===== src/rtl/matmul_ctrl_regs_if.sv =====
// Host register bus for the matmul control/status block.
// Latency: reads return one cycle after the strobe; writes take effect at the sampling edge.
// Backpressure: none; the slave accepts one read and one write per cycle.
// Signals: wr_en_i/rd_en_i strobes, addr_i word address, wdata_i write data,
//          rdata_o registered read data, rvalid_o one-cycle read-valid pulse.
interface matmul_ctrl_regs_if #(
  parameter int DATA_WIDTH = 32,
  parameter int ADDR_WIDTH = 4
);
  logic                  wr_en_i;
  logic                  rd_en_i;
  logic [ADDR_WIDTH-1:0] addr_i;
  logic [DATA_WIDTH-1:0] wdata_i;
  logic [DATA_WIDTH-1:0] rdata_o;
  logic                  rvalid_o;

  // Host side drives strobes/address/data, register block returns read data.
  modport master (
    output wr_en_i, rd_en_i, addr_i, wdata_i,
    input  rdata_o, rvalid_o
  );

  modport slave (
    input  wr_en_i, rd_en_i, addr_i, wdata_i,
    output rdata_o, rvalid_o
  );
endinterface


===== src/rtl/matmul_ctrl_regs.sv =====
// Control/status registers and start/busy/done sequencer for the matmul datapath.
// Latency: writes visible after the sampling edge; reads, start_o and irq_o are registered (1 cycle).
// Backpressure: none; CONTROL writes during BUSY are dropped and flagged in STATUS.err_wr_busy.
// Ports: clk_i/rst_i (sync, active-high), bus (slave register bus), done_i datapath completion,
//        start_o one-cycle start pulse, busy_o, cfg_o live CONTROL (bit0 = busy), irq_o level interrupt.
module matmul_ctrl_regs #(
  parameter int DATA_WIDTH = 32,
  parameter int ADDR_WIDTH = 4,
  parameter int DIM_W      = 2
) (
  input  logic                  clk_i,
  input  logic                  rst_i,
  matmul_ctrl_regs_if.slave     bus,
  input  logic                  done_i,
  output logic                  start_o,
  output logic                  busy_o,
  output logic [DATA_WIDTH-1:0] cfg_o,
  output logic                  irq_o
);

  // CONTROL holds fields in bits [CTRL_W-1:1]; bit0 is never stored, it reads as busy.
  localparam int CTRL_W = 10 + 3 * DIM_W;
  localparam logic [DATA_WIDTH-1:0] CTRL_MASK = DATA_WIDTH'((64'd1 << CTRL_W) - 64'd2);

  localparam logic [ADDR_WIDTH-1:0] ADDR_CTRL = ADDR_WIDTH'(0);
  localparam logic [ADDR_WIDTH-1:0] ADDR_STAT = ADDR_WIDTH'(1);
  localparam logic [ADDR_WIDTH-1:0] ADDR_IRQE = ADDR_WIDTH'(2);
  localparam logic [ADDR_WIDTH-1:0] ADDR_LAST = ADDR_WIDTH'(2);

  typedef enum logic {ST_IDLE, ST_BUSY} state_e;

  state_e                state_q, state_d;
  logic [DATA_WIDTH-1:0] ctrl_q, ctrl_d;
  logic                  done_q, done_d;
  logic                  err_wr_busy_q, err_wr_busy_d;
  logic                  err_addr_q, err_addr_d;
  logic                  done_ie_q, done_ie_d;
  logic                  err_ie_q, err_ie_d;
  logic                  start_q, start_d;
  logic                  irq_q, irq_d;
  logic [DATA_WIDTH-1:0] rdata_q, rdata_d;
  logic                  rvalid_q, rvalid_d;

  logic busy;
  logic wr_ctrl, wr_stat, wr_irqe, bad_addr;

  assign busy     = (state_q == ST_BUSY);
  assign wr_ctrl  = bus.wr_en_i && (bus.addr_i == ADDR_CTRL);
  assign wr_stat  = bus.wr_en_i && (bus.addr_i == ADDR_STAT);
  assign wr_irqe  = bus.wr_en_i && (bus.addr_i == ADDR_IRQE);
  assign bad_addr = (bus.addr_i > ADDR_LAST);

  always_comb begin
    state_d       = state_q;
    ctrl_d        = ctrl_q;
    done_d        = done_q;
    err_wr_busy_d = err_wr_busy_q;
    err_addr_d    = err_addr_q;
    done_ie_d     = done_ie_q;
    err_ie_d      = err_ie_q;
    start_d       = 1'b0;
    rvalid_d      = bus.rd_en_i;
    rdata_d       = rdata_q;

    // Read path uses pre-edge register values, so a same-edge write is not visible.
    if (bus.rd_en_i) begin
      case (bus.addr_i)
        ADDR_CTRL: rdata_d = {ctrl_q[DATA_WIDTH-1:1], busy};
        ADDR_STAT: rdata_d = DATA_WIDTH'({err_addr_q, err_wr_busy_q, done_q, busy});
        ADDR_IRQE: rdata_d = DATA_WIDTH'({err_ie_q, done_ie_q});
        default:   rdata_d = '0;
      endcase
    end

    // W1C clears come first so any hardware set below in the same cycle wins.
    if (wr_stat) begin
      if (bus.wdata_i[1]) done_d        = 1'b0;
      if (bus.wdata_i[2]) err_wr_busy_d = 1'b0;
      if (bus.wdata_i[3]) err_addr_d    = 1'b0;
    end

    if (wr_irqe) begin
      done_ie_d = bus.wdata_i[0];
      err_ie_d  = bus.wdata_i[1];
    end

    case (state_q)
      ST_IDLE: begin
        // done_i is ignored here; only a CONTROL write matters.
        if (wr_ctrl) begin
          ctrl_d = bus.wdata_i & CTRL_MASK;
          if (bus.wdata_i[0]) begin
            state_d = ST_BUSY;
            start_d = 1'b1;
            done_d  = 1'b0;
          end
        end
      end
      ST_BUSY: begin
        if (wr_ctrl) err_wr_busy_d = 1'b1;
        if (done_i) begin
          state_d = ST_IDLE;
          done_d  = 1'b1;
        end
      end
      default: state_d = ST_IDLE;
    endcase

    if ((bus.wr_en_i || bus.rd_en_i) && bad_addr) err_addr_d = 1'b1;

    // Interrupt is built from the registered flags, so it trails them by one edge.
    irq_d = (done_q & done_ie_q) | ((err_wr_busy_q | err_addr_q) & err_ie_q);
  end

  always_ff @(posedge clk_i) begin
    if (rst_i) begin
      state_q       <= ST_IDLE;
      ctrl_q        <= '0;
      done_q        <= 1'b0;
      err_wr_busy_q <= 1'b0;
      err_addr_q    <= 1'b0;
      done_ie_q     <= 1'b0;
      err_ie_q      <= 1'b0;
      start_q       <= 1'b0;
      irq_q         <= 1'b0;
      rdata_q       <= '0;
      rvalid_q      <= 1'b0;
    end else begin
      state_q       <= state_d;
      ctrl_q        <= ctrl_d;
      done_q        <= done_d;
      err_wr_busy_q <= err_wr_busy_d;
      err_addr_q    <= err_addr_d;
      done_ie_q     <= done_ie_d;
      err_ie_q      <= err_ie_d;
      start_q       <= start_d;
      irq_q         <= irq_d;
      rdata_q       <= rdata_d;
      rvalid_q      <= rvalid_d;
    end
  end

  assign start_o      = start_q;
  assign busy_o       = busy;
  assign cfg_o        = {ctrl_q[DATA_WIDTH-1:1], busy};
  assign irq_o        = irq_q;
  assign bus.rdata_o  = rdata_q;
  assign bus.rvalid_o = rvalid_q;

endmodule

===== src/flat_wrapper.sv =====
// flat-port wrapper written by rule: the top's interface ports become plain ports
module matmul_ctrl_regs_flat 
#(
  parameter int DATA_WIDTH = 32,
  parameter int ADDR_WIDTH = 4,
  parameter int DIM_W      = 2
)
  (clk_i, rst_i, done_i, start_o, busy_o, cfg_o, irq_o, bus_wr_en_i, bus_rd_en_i, bus_addr_i, bus_wdata_i, bus_rdata_o, bus_rvalid_o);
  matmul_ctrl_regs_if #(.DATA_WIDTH(DATA_WIDTH), .ADDR_WIDTH(ADDR_WIDTH)) bus_i ();
  input  logic clk_i;
  input  logic rst_i;
  input  logic done_i;
  output logic start_o;
  output logic busy_o;
  output logic [DATA_WIDTH-1:0] cfg_o;
  output logic irq_o;
  input wire logic [$bits(bus_i.wr_en_i)-1:0] bus_wr_en_i;
  input wire logic [$bits(bus_i.rd_en_i)-1:0] bus_rd_en_i;
  input wire logic [$bits(bus_i.addr_i)-1:0] bus_addr_i;
  input wire logic [$bits(bus_i.wdata_i)-1:0] bus_wdata_i;
  output wire logic [$bits(bus_i.rdata_o)-1:0] bus_rdata_o;
  output wire logic [$bits(bus_i.rvalid_o)-1:0] bus_rvalid_o;
  assign bus_i.wr_en_i = bus_wr_en_i;
  assign bus_i.rd_en_i = bus_rd_en_i;
  assign bus_i.addr_i = bus_addr_i;
  assign bus_i.wdata_i = bus_wdata_i;
  assign bus_rdata_o = bus_i.rdata_o;
  assign bus_rvalid_o = bus_i.rvalid_o;
  matmul_ctrl_regs #(.DATA_WIDTH(DATA_WIDTH), .ADDR_WIDTH(ADDR_WIDTH), .DIM_W(DIM_W)) u_core (.clk_i(clk_i), .rst_i(rst_i), .bus(bus_i), .done_i(done_i), .start_o(start_o), .busy_o(busy_o), .cfg_o(cfg_o), .irq_o(irq_o));
endmodule

===== config.mk =====
export PLATFORM = ihp-sg13g2
export DESIGN_NAME = matmul_ctrl_regs_flat
export DESIGN_NICKNAME = d
export VERILOG_FILES = /design/src/rtl/matmul_ctrl_regs_if.sv /design/src/rtl/matmul_ctrl_regs.sv /design/src/flat_wrapper.sv
export SDC_FILE = /design/constraint.sdc
export NUM_CORES = 1
export LEC_CHECK = 0
export BUFFER_PORTS_ARGS = -buffer_cell sg13g2_buf_1
export CORE_ASPECT_RATIO = 1.5
export CORE_UTILIZATION = 33
export CTS_CLUSTER_DIAMETER = 150
export CTS_CLUSTER_SIZE = 8
export DETAILED_ROUTE_END_ITERATION = 10
export MAX_ROUTING_LAYER = Metal4
export PLACE_DENSITY = 0.66
export SYNTH_ARGS = -nofsm -noshare
export SYNTH_HDL_FRONTEND = slang
export SYNTH_SLANG_ARGS = --single-unit

===== constraint.sdc =====
create_clock -name clk_i -period 0.83 [get_ports clk_i]
set_input_delay 0.0415 -clock clk_i [delete_from_list [all_inputs] [get_ports clk_i]]
set_output_delay 0.0415 -clock clk_i [all_outputs]
set_load 0.005 [all_outputs]

==> impl_results.md, run 1 <==
* Status: finished clean
* Area Overhead vs Synth at 35.0%
* Startpoint types: flip-flop
* Clock Tree Buf Depth at 2
* GRT busiest layer: Metal2
* Sequential share of the synthesized area at a little over half
* I/O pin count at between 100 and 150
* Placed cells at 324
* Slew Viols, Final at 0
* Worst slew pin tran at 202 ps
* Endpoints failing hold at 0
* CP startpoint: u_core.busy_o$_SDFF_PP0_
* DIE WIDTH at 120 um
* Crit-path max FO at 7
* Wire per inst at 22.5 um
* Critical path required time at 930 ps
* Final instance area at about 4900 um^2
* Vias in the first global route at around 1700
* MaxCap Viol Count at 0
* CTS Sinks at 40
* Place WS at -80.6 ps
* Commonest non-fill, non-tap cell in the layout: buf_1
* Tot GR Track Use at ~7.8%
* Max H-tree Level at 3
* Leakage at ~370 nW
* Mapped Cells at roughly 210
* Root Buffer Master: buf_4
* Setup violation total in the final timing report at 0
* RSZ-0062 raised after global routing: true
* Drt first pass iters at 4
* Initial antenna violation count at 0
* Synthesized cell area at ~3600 um^2
* Pwr Density at 762 nW/um^2
* Port Buffers at 60
* Congestion Overflow GR at 0
* Post-DP HPWL at around 6.4 mm
* R2R cell count at 5
* Final Cycle Share at 96.6%
* Die area at ~20000 um^2
* Fmax at around 1200 MHz
* Commonest cells after routing, fill and taps aside: 80 x buf_1, 40 x tiehi, 39 x dfrbpq_1
* Clock transition at the registers of the reported paths at ~40 ps
* Yosys cell types at 25
* DR vias at around 1700
* Crit path kind: flip-flop to flip-flop
* Initial DRC Count at 58
* Metal4 GRT Util at 0%
* Fin nets at 395
* CTS buffer count at 9
* Crit path capture type: flip-flop
* Hold path start: bus_wdata_i[0]
* GP Congestion at approximately 0.64
* Synth Area per Inst at between 15 and 20 um^2
* Layout cell share with drive strength beyond 1 at 14.2%
* Initial Util at roughly 34%
* CTS tree: done
* Relative slew slack at about nine tenths
* Ys Warns at 1
* Worst reg2reg path endpoint: u_core.ctrl_q[9]$_SDFFE_PP0P_
* Final Skew at between 4 and 5 ps
* Min Tclk post-route at ~800 ps
* FP Rows at 33
* Later-pin clock latency in the skew report at approximately 230 ps
* Peak supply drop at approximately 14000 uV
* Post-route insts no fill at 352
* WP data arrival at around 900 ps
* Tapcells at 0
* Post-Route Setup TNS at 0 ps
* Max-fanout violation count at 0
* Seq cells post-synth at 40
* Fin worst setup slack at 28.6 ps
* Reg-to-Reg Start: u_core.busy_o$_SDFF_PP0_
* Die H at roughly 160 um
* Pin count of the biggest net entering global routing at 9
* Global routing usage on Metal2 at 15.6%
* Hold depth at 3
* DRT antenna net count at 0
* DP Area at around 4400 um^2
* Pwr Total at around 3.7 mW
* Metal3 usage at under 10%
* First-pass GRT wire length at around 12 mm
* Routed WL at between 7 and 8 mm
* # DRC at 0
* Hold Path Sink: u_core.start_o$_SDFF_PP0_
* Flop2flop setup slack at ~29 ps
* Total core area at between 10000 and 15000 um^2
* Antenna cells at 0
* Worst Hold Class: input pin to flip-flop
* Vias/cell at around 4.7
[Yosys cell counts]
| cell | instances | share of area, % |
|---|---|---|
| and3_1 | 4 | 1.4 |
| a21oi_2 | 10 | 4.0 |
| nand4_1 | 2 | 0.60 |
| dfrbpq_1 | 40 | 54 |
| a22oi_1 | 15 | 4.5 |
| nand3_1 | 5 | 1.3 |
| buf_1 | 38 | 7.7 |
| buf_4 | 2 | 0.81 |
| mux2_1 | 4 | 2.0 |
| buf_16 | 1 | 1.3 |
| a221oi_1 | 1 | 0.40 |
| tielo | 1 | 0.20 |
| nor2_1 | 17 | 3.4 |
| a21oi_1 | 14 | 3.5 |
| and2_1 | 3 | 0.76 |
| nor3_2 | 1 | 0.45 |
| buf_8 | 3 | 2.0 |
| buf_2 | 1 | 0.25 |
| inv_1 | 4 | 0.60 |
| nand2_2 | 10 | 3.0 |
| nand2_1 | 27 | 5.4 |
| o21ai_1 | 4 | 1.0 |
| nand2b_1 | 2 | 0.50 |
| nor3_1 | 1 | 0.25 |
| tiehi | 1 | 0.20 |
[area by class of cell]
type / instances / area [um^2]
Inverter: 4 / 21.8
Sequential cell: 40 / 1960
Clock buffer: 9 / 131
Fill cell: 679 / 5740
Timing Repair Buffer: 107 / 1010
Multi-Input combinational cell: 120 / 1210
Tie cell: 72 / 523
[power breakdown]
part	switching, mW	internal, mW
clock	0.417	0.397
combinational	0.143	0.109
sequential	0.00870	2.63
total	0.569	3.13
[per-layer routing]
metal   wire length [um]  part of all wire [%]  vias up
Metal1                 -                     -      920
Metal4                72                  0.91        0
Metal2              4800                    61      727
Metal3              3060                    39       22
Metal5                 0                     0        -
[timing repair]
action,CTS,global route
pin swaps,0,11
setup buffers,0,2
hold endpoints to repair,18,0
hold buffers,17,0
resized for setup,3,8
endpoints found under the setup margin,16,13
[worst max-delay path, stage by stage, from the launching register on]
cell,delay (ps)
dfrbpq_2,190
nor2_2,60
and3_2,200
buf_8,110
nand2_2,50
a21oi_2,60
[sequential cells by signal (all words and copies together), names as in the netlist]
register	flops
u_core.busy_o	1
u_core.start_o	1
u_core.ctrl_q	15
u_core.irq_o	1
u_core.err_ie_q	1
u_core.done_ie_q	1
u_core.done_q	1
u_core.bus.rdata_o	16
u_core.err_wr_busy_q	1
u_core.bus.rvalid_o	1
u_core.err_addr_q	1
[through the flow]
step	utilization (%)	hold WS (ps)
after floorplan	-	135
after global placement	41.4	206
after detailed placement	41.4	211
after CTS	45.3	15.6
after global routing	45.9	16.3
final	45.9	30.0
[cell families (layout without fill, tap and decap cells)]
group | Yosys count | after routing | share of synthesized area, %
AND/OR/NAND/NOR | 72 | 72 | 17.1
other | 2 | 72 | 0.403
flip-flops | 40 | 40 | 54.4
AO/OA/AOI/OAI | 44 | 44 | 13.5
buffers and inverters | 49 | 120 | 12.5
multiplexers | 4 | 4 | 2.02
[worst max-delay path by stage]
stage,to
after floorplan,u_core.ctrl_q[15]$_SDFFE_PP0P_
after global placement,u_core.ctrl_q[10]$_SDFFE_PP0P_
after detailed placement,u_core.ctrl_q[7]$_SDFFE_PP0P_
after CTS,u_core.ctrl_q[7]$_SDFFE_PP0P_
after global routing,u_core.ctrl_q[9]$_SDFFE_PP0P_
final,u_core.ctrl_q[9]$_SDFFE_PP0P_
(Power assumes the default switching activity.)
==> run 2, diff against run 1 <==
--- a/config.mk
+++ b/config.mk
@@ -12,7 +12,7 @@
 export CTS_CLUSTER_SIZE = 8
 export DETAILED_ROUTE_END_ITERATION = 10
 export MAX_ROUTING_LAYER = Metal4
-export PLACE_DENSITY = 0.66
+export PLACE_DENSITY = 0.64
 export SYNTH_ARGS = -nofsm -noshare
 export SYNTH_HDL_FRONTEND = slang
 export SYNTH_SLANG_ARGS = --single-unit
==> constraint.sdc (replaced) <==
create_clock -name clk_i -period 0.8 [get_ports clk_i]
set_input_delay 0.04 -clock clk_i [delete_from_list [all_inputs] [get_ports clk_i]]
set_output_delay 0.04 -clock clk_i [all_outputs]
set_load 0.005 [all_outputs]
==> run 2 against run 1 <==
Against the previous run:
- the run now ends with setup timing unresolved
- critical path depth increased by 1
- worst setup slack lost 43 ps
- sequential share of layout area shrank 0.11 points
- non-clock buffer count is 1 lower
- combinational power grew 3%
- routed wire length rose by 0.88%
- first-iteration DRC count decreased by 6.9%
- register-to-register slack worse by 40 ps
- clock power up 3.8%
- largest cell class unchanged
- largest power group unchanged
- highest routed layer unchanged
==> impl_results.md, run 2 (same netlist as run 1, synthesis figures left out) <==
* First-pass GRT wire length at 11.9 mm (+1.7%)
* DR vias at 1649 (-1.2%)
* WP data arrival at 910 ps (about the same)
* MaxCap Viol Count at 0 (unchanged)
* Congestion Overflow GR at 0 (unchanged)
* Min Tclk post-route at 814 ps (+12.7 ps)
* Die H at 163 um (unchanged)
* Crit path capture type: flip-flop
* Antenna cells at 0 (unchanged)
* Max H-tree Level at 3 (unchanged)
* Fmax at 1230 MHz (-1.6%)
* CP Cell Sequence: nor2_2 -> buf_1 -> nand3_1 -> buf_4 -> nand2_1 -> a21oi_2
* CTS Sinks at 40 (unchanged)
* Total core area at 10600 um^2 (unchanged)
* FP Rows at 33 (unchanged)
* Fin worst setup slack at -14.1 ps (-42.7 ps)
* # DRC at 0 (unchanged)
* Hold Path Sink: u_core.ctrl_q[3]$_SDFFE_PP0P_
* Pwr Total at 3.84 mW (+3.7%)
* Critical path required time at 900 ps (-30 ps)
* Drt first pass iters at 4 (unchanged)
* Fin nets at 394 (-0.25%)
* Flop2flop setup slack at -10 ps (-40 ps)
* Post-DP HPWL at 6.49 mm (+1.8%)
* Final Skew at 3.76 ps (-0.377 ps)
* Commonest non-fill, non-tap cell in the layout: buf_1
* Vias/cell at 4.70 (-0.92%)
* Worst slew pin tran at 194 ps (-7.59 ps)
* R2R cell count at 6 (+1)
* Max reg flops at 16 (unchanged)
* Slew Viols, Final at 0 (unchanged)
* Crit path kind: flip-flop to flip-flop
* Reg-to-Reg Start: u_core.busy_o$_SDFF_PP0_
* Wire per inst at 22.8 um (+1.2%)
* Port Buffers at 60 (unchanged)
* Pin count of the biggest net entering global routing at 9 (unchanged)
* Setup violation total in the final timing report at 7 (+7)
* CTS buffer count at 9 (unchanged)
* Crit-path slowest cell: dfrbpq_2
* Initial antenna violation count at 0 (unchanged)
* Fillcell total at 656 (-3.4%)
* DRT antenna net count at 0 (unchanged)
* Clock transition at the registers of the reported paths at 40 ps (about the same)
* Leakage at 376 nW (+0.86%)
* Hold path start: bus_wdata_i[3]
* Initial DRC Count at 54 (-6.9%)
* DIE WIDTH at 120 um (unchanged)
* Tapcells at 0 (unchanged)
* Relative slew slack at 92.2% (+0.30 points)
* Die area at 19600 um^2 (unchanged)
* CTS tree: done
* Worst Hold Class: input pin to flip-flop
* Status: finished with violations
* RSZ-0062 raised after global routing: true
* Max-fanout violation count at 0 (unchanged)
* Failing checks: setup timing
* Peak supply drop at 6970 uV (-49%)
* Crit-path max FO at 8 (+1)
* Startpoint types: flip-flop
* GP Congestion at 0.676 (+5.0%)
* Area Overhead vs Synth at 35.3%
* Endpoints failing hold at 0 (unchanged)
* I/O pin count at 109 (unchanged)
* Clock Tree Buf Depth at 2 (unchanged)
* Root Buffer Master: buf_4
* Later-pin clock latency in the skew report at 230 ps (about the same)
* Initial Util at 34.0% (unchanged)
* Tot GR Track Use at 7.89% (+0.043 points)
* Commonest cells after routing, fill and taps aside: 82 x buf_1, 40 x tiehi, 39 x dfrbpq_1
* Pwr Density at 788 nW/um^2 (+3.5%)
* Layout cell share with drive strength beyond 1 at 16.5% (+2.3 points)
* Vias in the first global route at 1778 (+2.3%)
* CP peak stage delay at 200 ps (about the same)
* Placed cells at 325 (+0.31%)
* Final Cycle Share at 102% (+5.2 points)
* Hold depth at 3 (unchanged)
* Worst reg2reg path endpoint: u_core.ctrl_q[15]$_SDFFE_PP0P_
* Post-route insts no fill at 351 (-0.28%)
* Routed WL at 8.01 mm (+0.88%)
-- run 2: cell count changes in the layout (fill, tap and decap cells not counted), sizes merged --
cell / before / now
dlygate4sd3: 17 / 16
-- run 2: per-layer routing --
metal | track usage [%] | routed length [um] | vias up | share of wire (%)
Metal5 | - | 0 | - | 0
Metal4 | 0 | 14 | 0 | 0.17
Metal3 | 7.98 | 3230 | 6 | 40
Metal2 | 15.7 | 4760 | 724 | 59
Metal1 | - | - | 919 | -
-- run 2: how the worst max path moves through the flow --
| stage | startpoint | to | cells after the start |
|---|---|---|---|
| 6_report | u_core.busy_o$_SDFF_PP0_ | u_core.ctrl_q[15]$_SDFFE_PP0P_ | 6 |
| 5_1_grt | u_core.busy_o$_SDFF_PP0_ | u_core.ctrl_q[15]$_SDFFE_PP0P_ | 6 |
| 4_1_cts | u_core.busy_o$_SDFF_PP0_ | u_core.ctrl_q[10]$_SDFFE_PP0P_ | 5 |
| 3_5_place_dp | bus_addr_i[1] | u_core.ctrl_q[10]$_SDFFE_PP0P_ | 6 |
| 3_3_place_gp | bus_addr_i[1] | u_core.ctrl_q[12]$_SDFFE_PP0P_ | 6 |
| 2_1_floorplan | bus_addr_i[1] | u_core.ctrl_q[15]$_SDFFE_PP0P_ | 6 |
-- run 2: metrics by stage --
step / cell area [um^2] / worst slack [ps] / setup TNS, ps / hold WS [ps] / util, %
global placement: 4370 / -73.7 / -1070 / 206 / 41.2
finish: 4870 / -14.1 / -56.7 / 12.7 / 46.0
CTS: 4830 / -28.4 / -97.3 / 5.58 / 45.5
floorplan: 4110 / 12.1 / 0 / 134 / -
global route: 4870 / -76.0 / -995 / 3.60 / 46.0
detailed placement: 4370 / -88.2 / -1320 / 210 / 41.2
-- run 2: cell type report --
cell class | instances | area [um^2] | share of cell area [%]
Inverter | 4 | 21.8 | 0.447
Multi-Input combinational cell | 120 | 1250 | 25.6
Sequential cell | 40 | 1960 | 40.2
Timing Repair Buffer | 106 | 989 | 20.3
Clock buffer | 9 | 131 | 2.68
Tie cell | 72 | 523 | 10.7
-- run 2: repair_timing --
| item | CTS | global route |
|---|---|---|
| setup endpoints to repair | 17 | 18 |
| hold buffers | 16 | 0 |
| setup buffers | 0 | 1 |
| pin swaps | 11 | 6 |
| gates resized for setup | 13 | 10 |
| hold endpoints to repair | 16 | 0 |
-- run 2: worst max-delay path: cells and delay by family, from the launching register on --
family | cells | cell delay [ps]
buf+inv | 2 | 210
compound gates | 1 | 60
simple gates | 3 | 230
flops | 1 | 200
-- run 2: report_power, final --
| group | internal [mW] | total, mW | switching, mW |
|---|---|---|---|
| Clock | 0.412 | 0.845 | 0.433 |
| Combinational | 0.111 | 0.261 | 0.150 |
| Sequential | 2.73 | 2.74 | 0.00962 |
| Total | 3.25 | 3.84 | 0.593 |
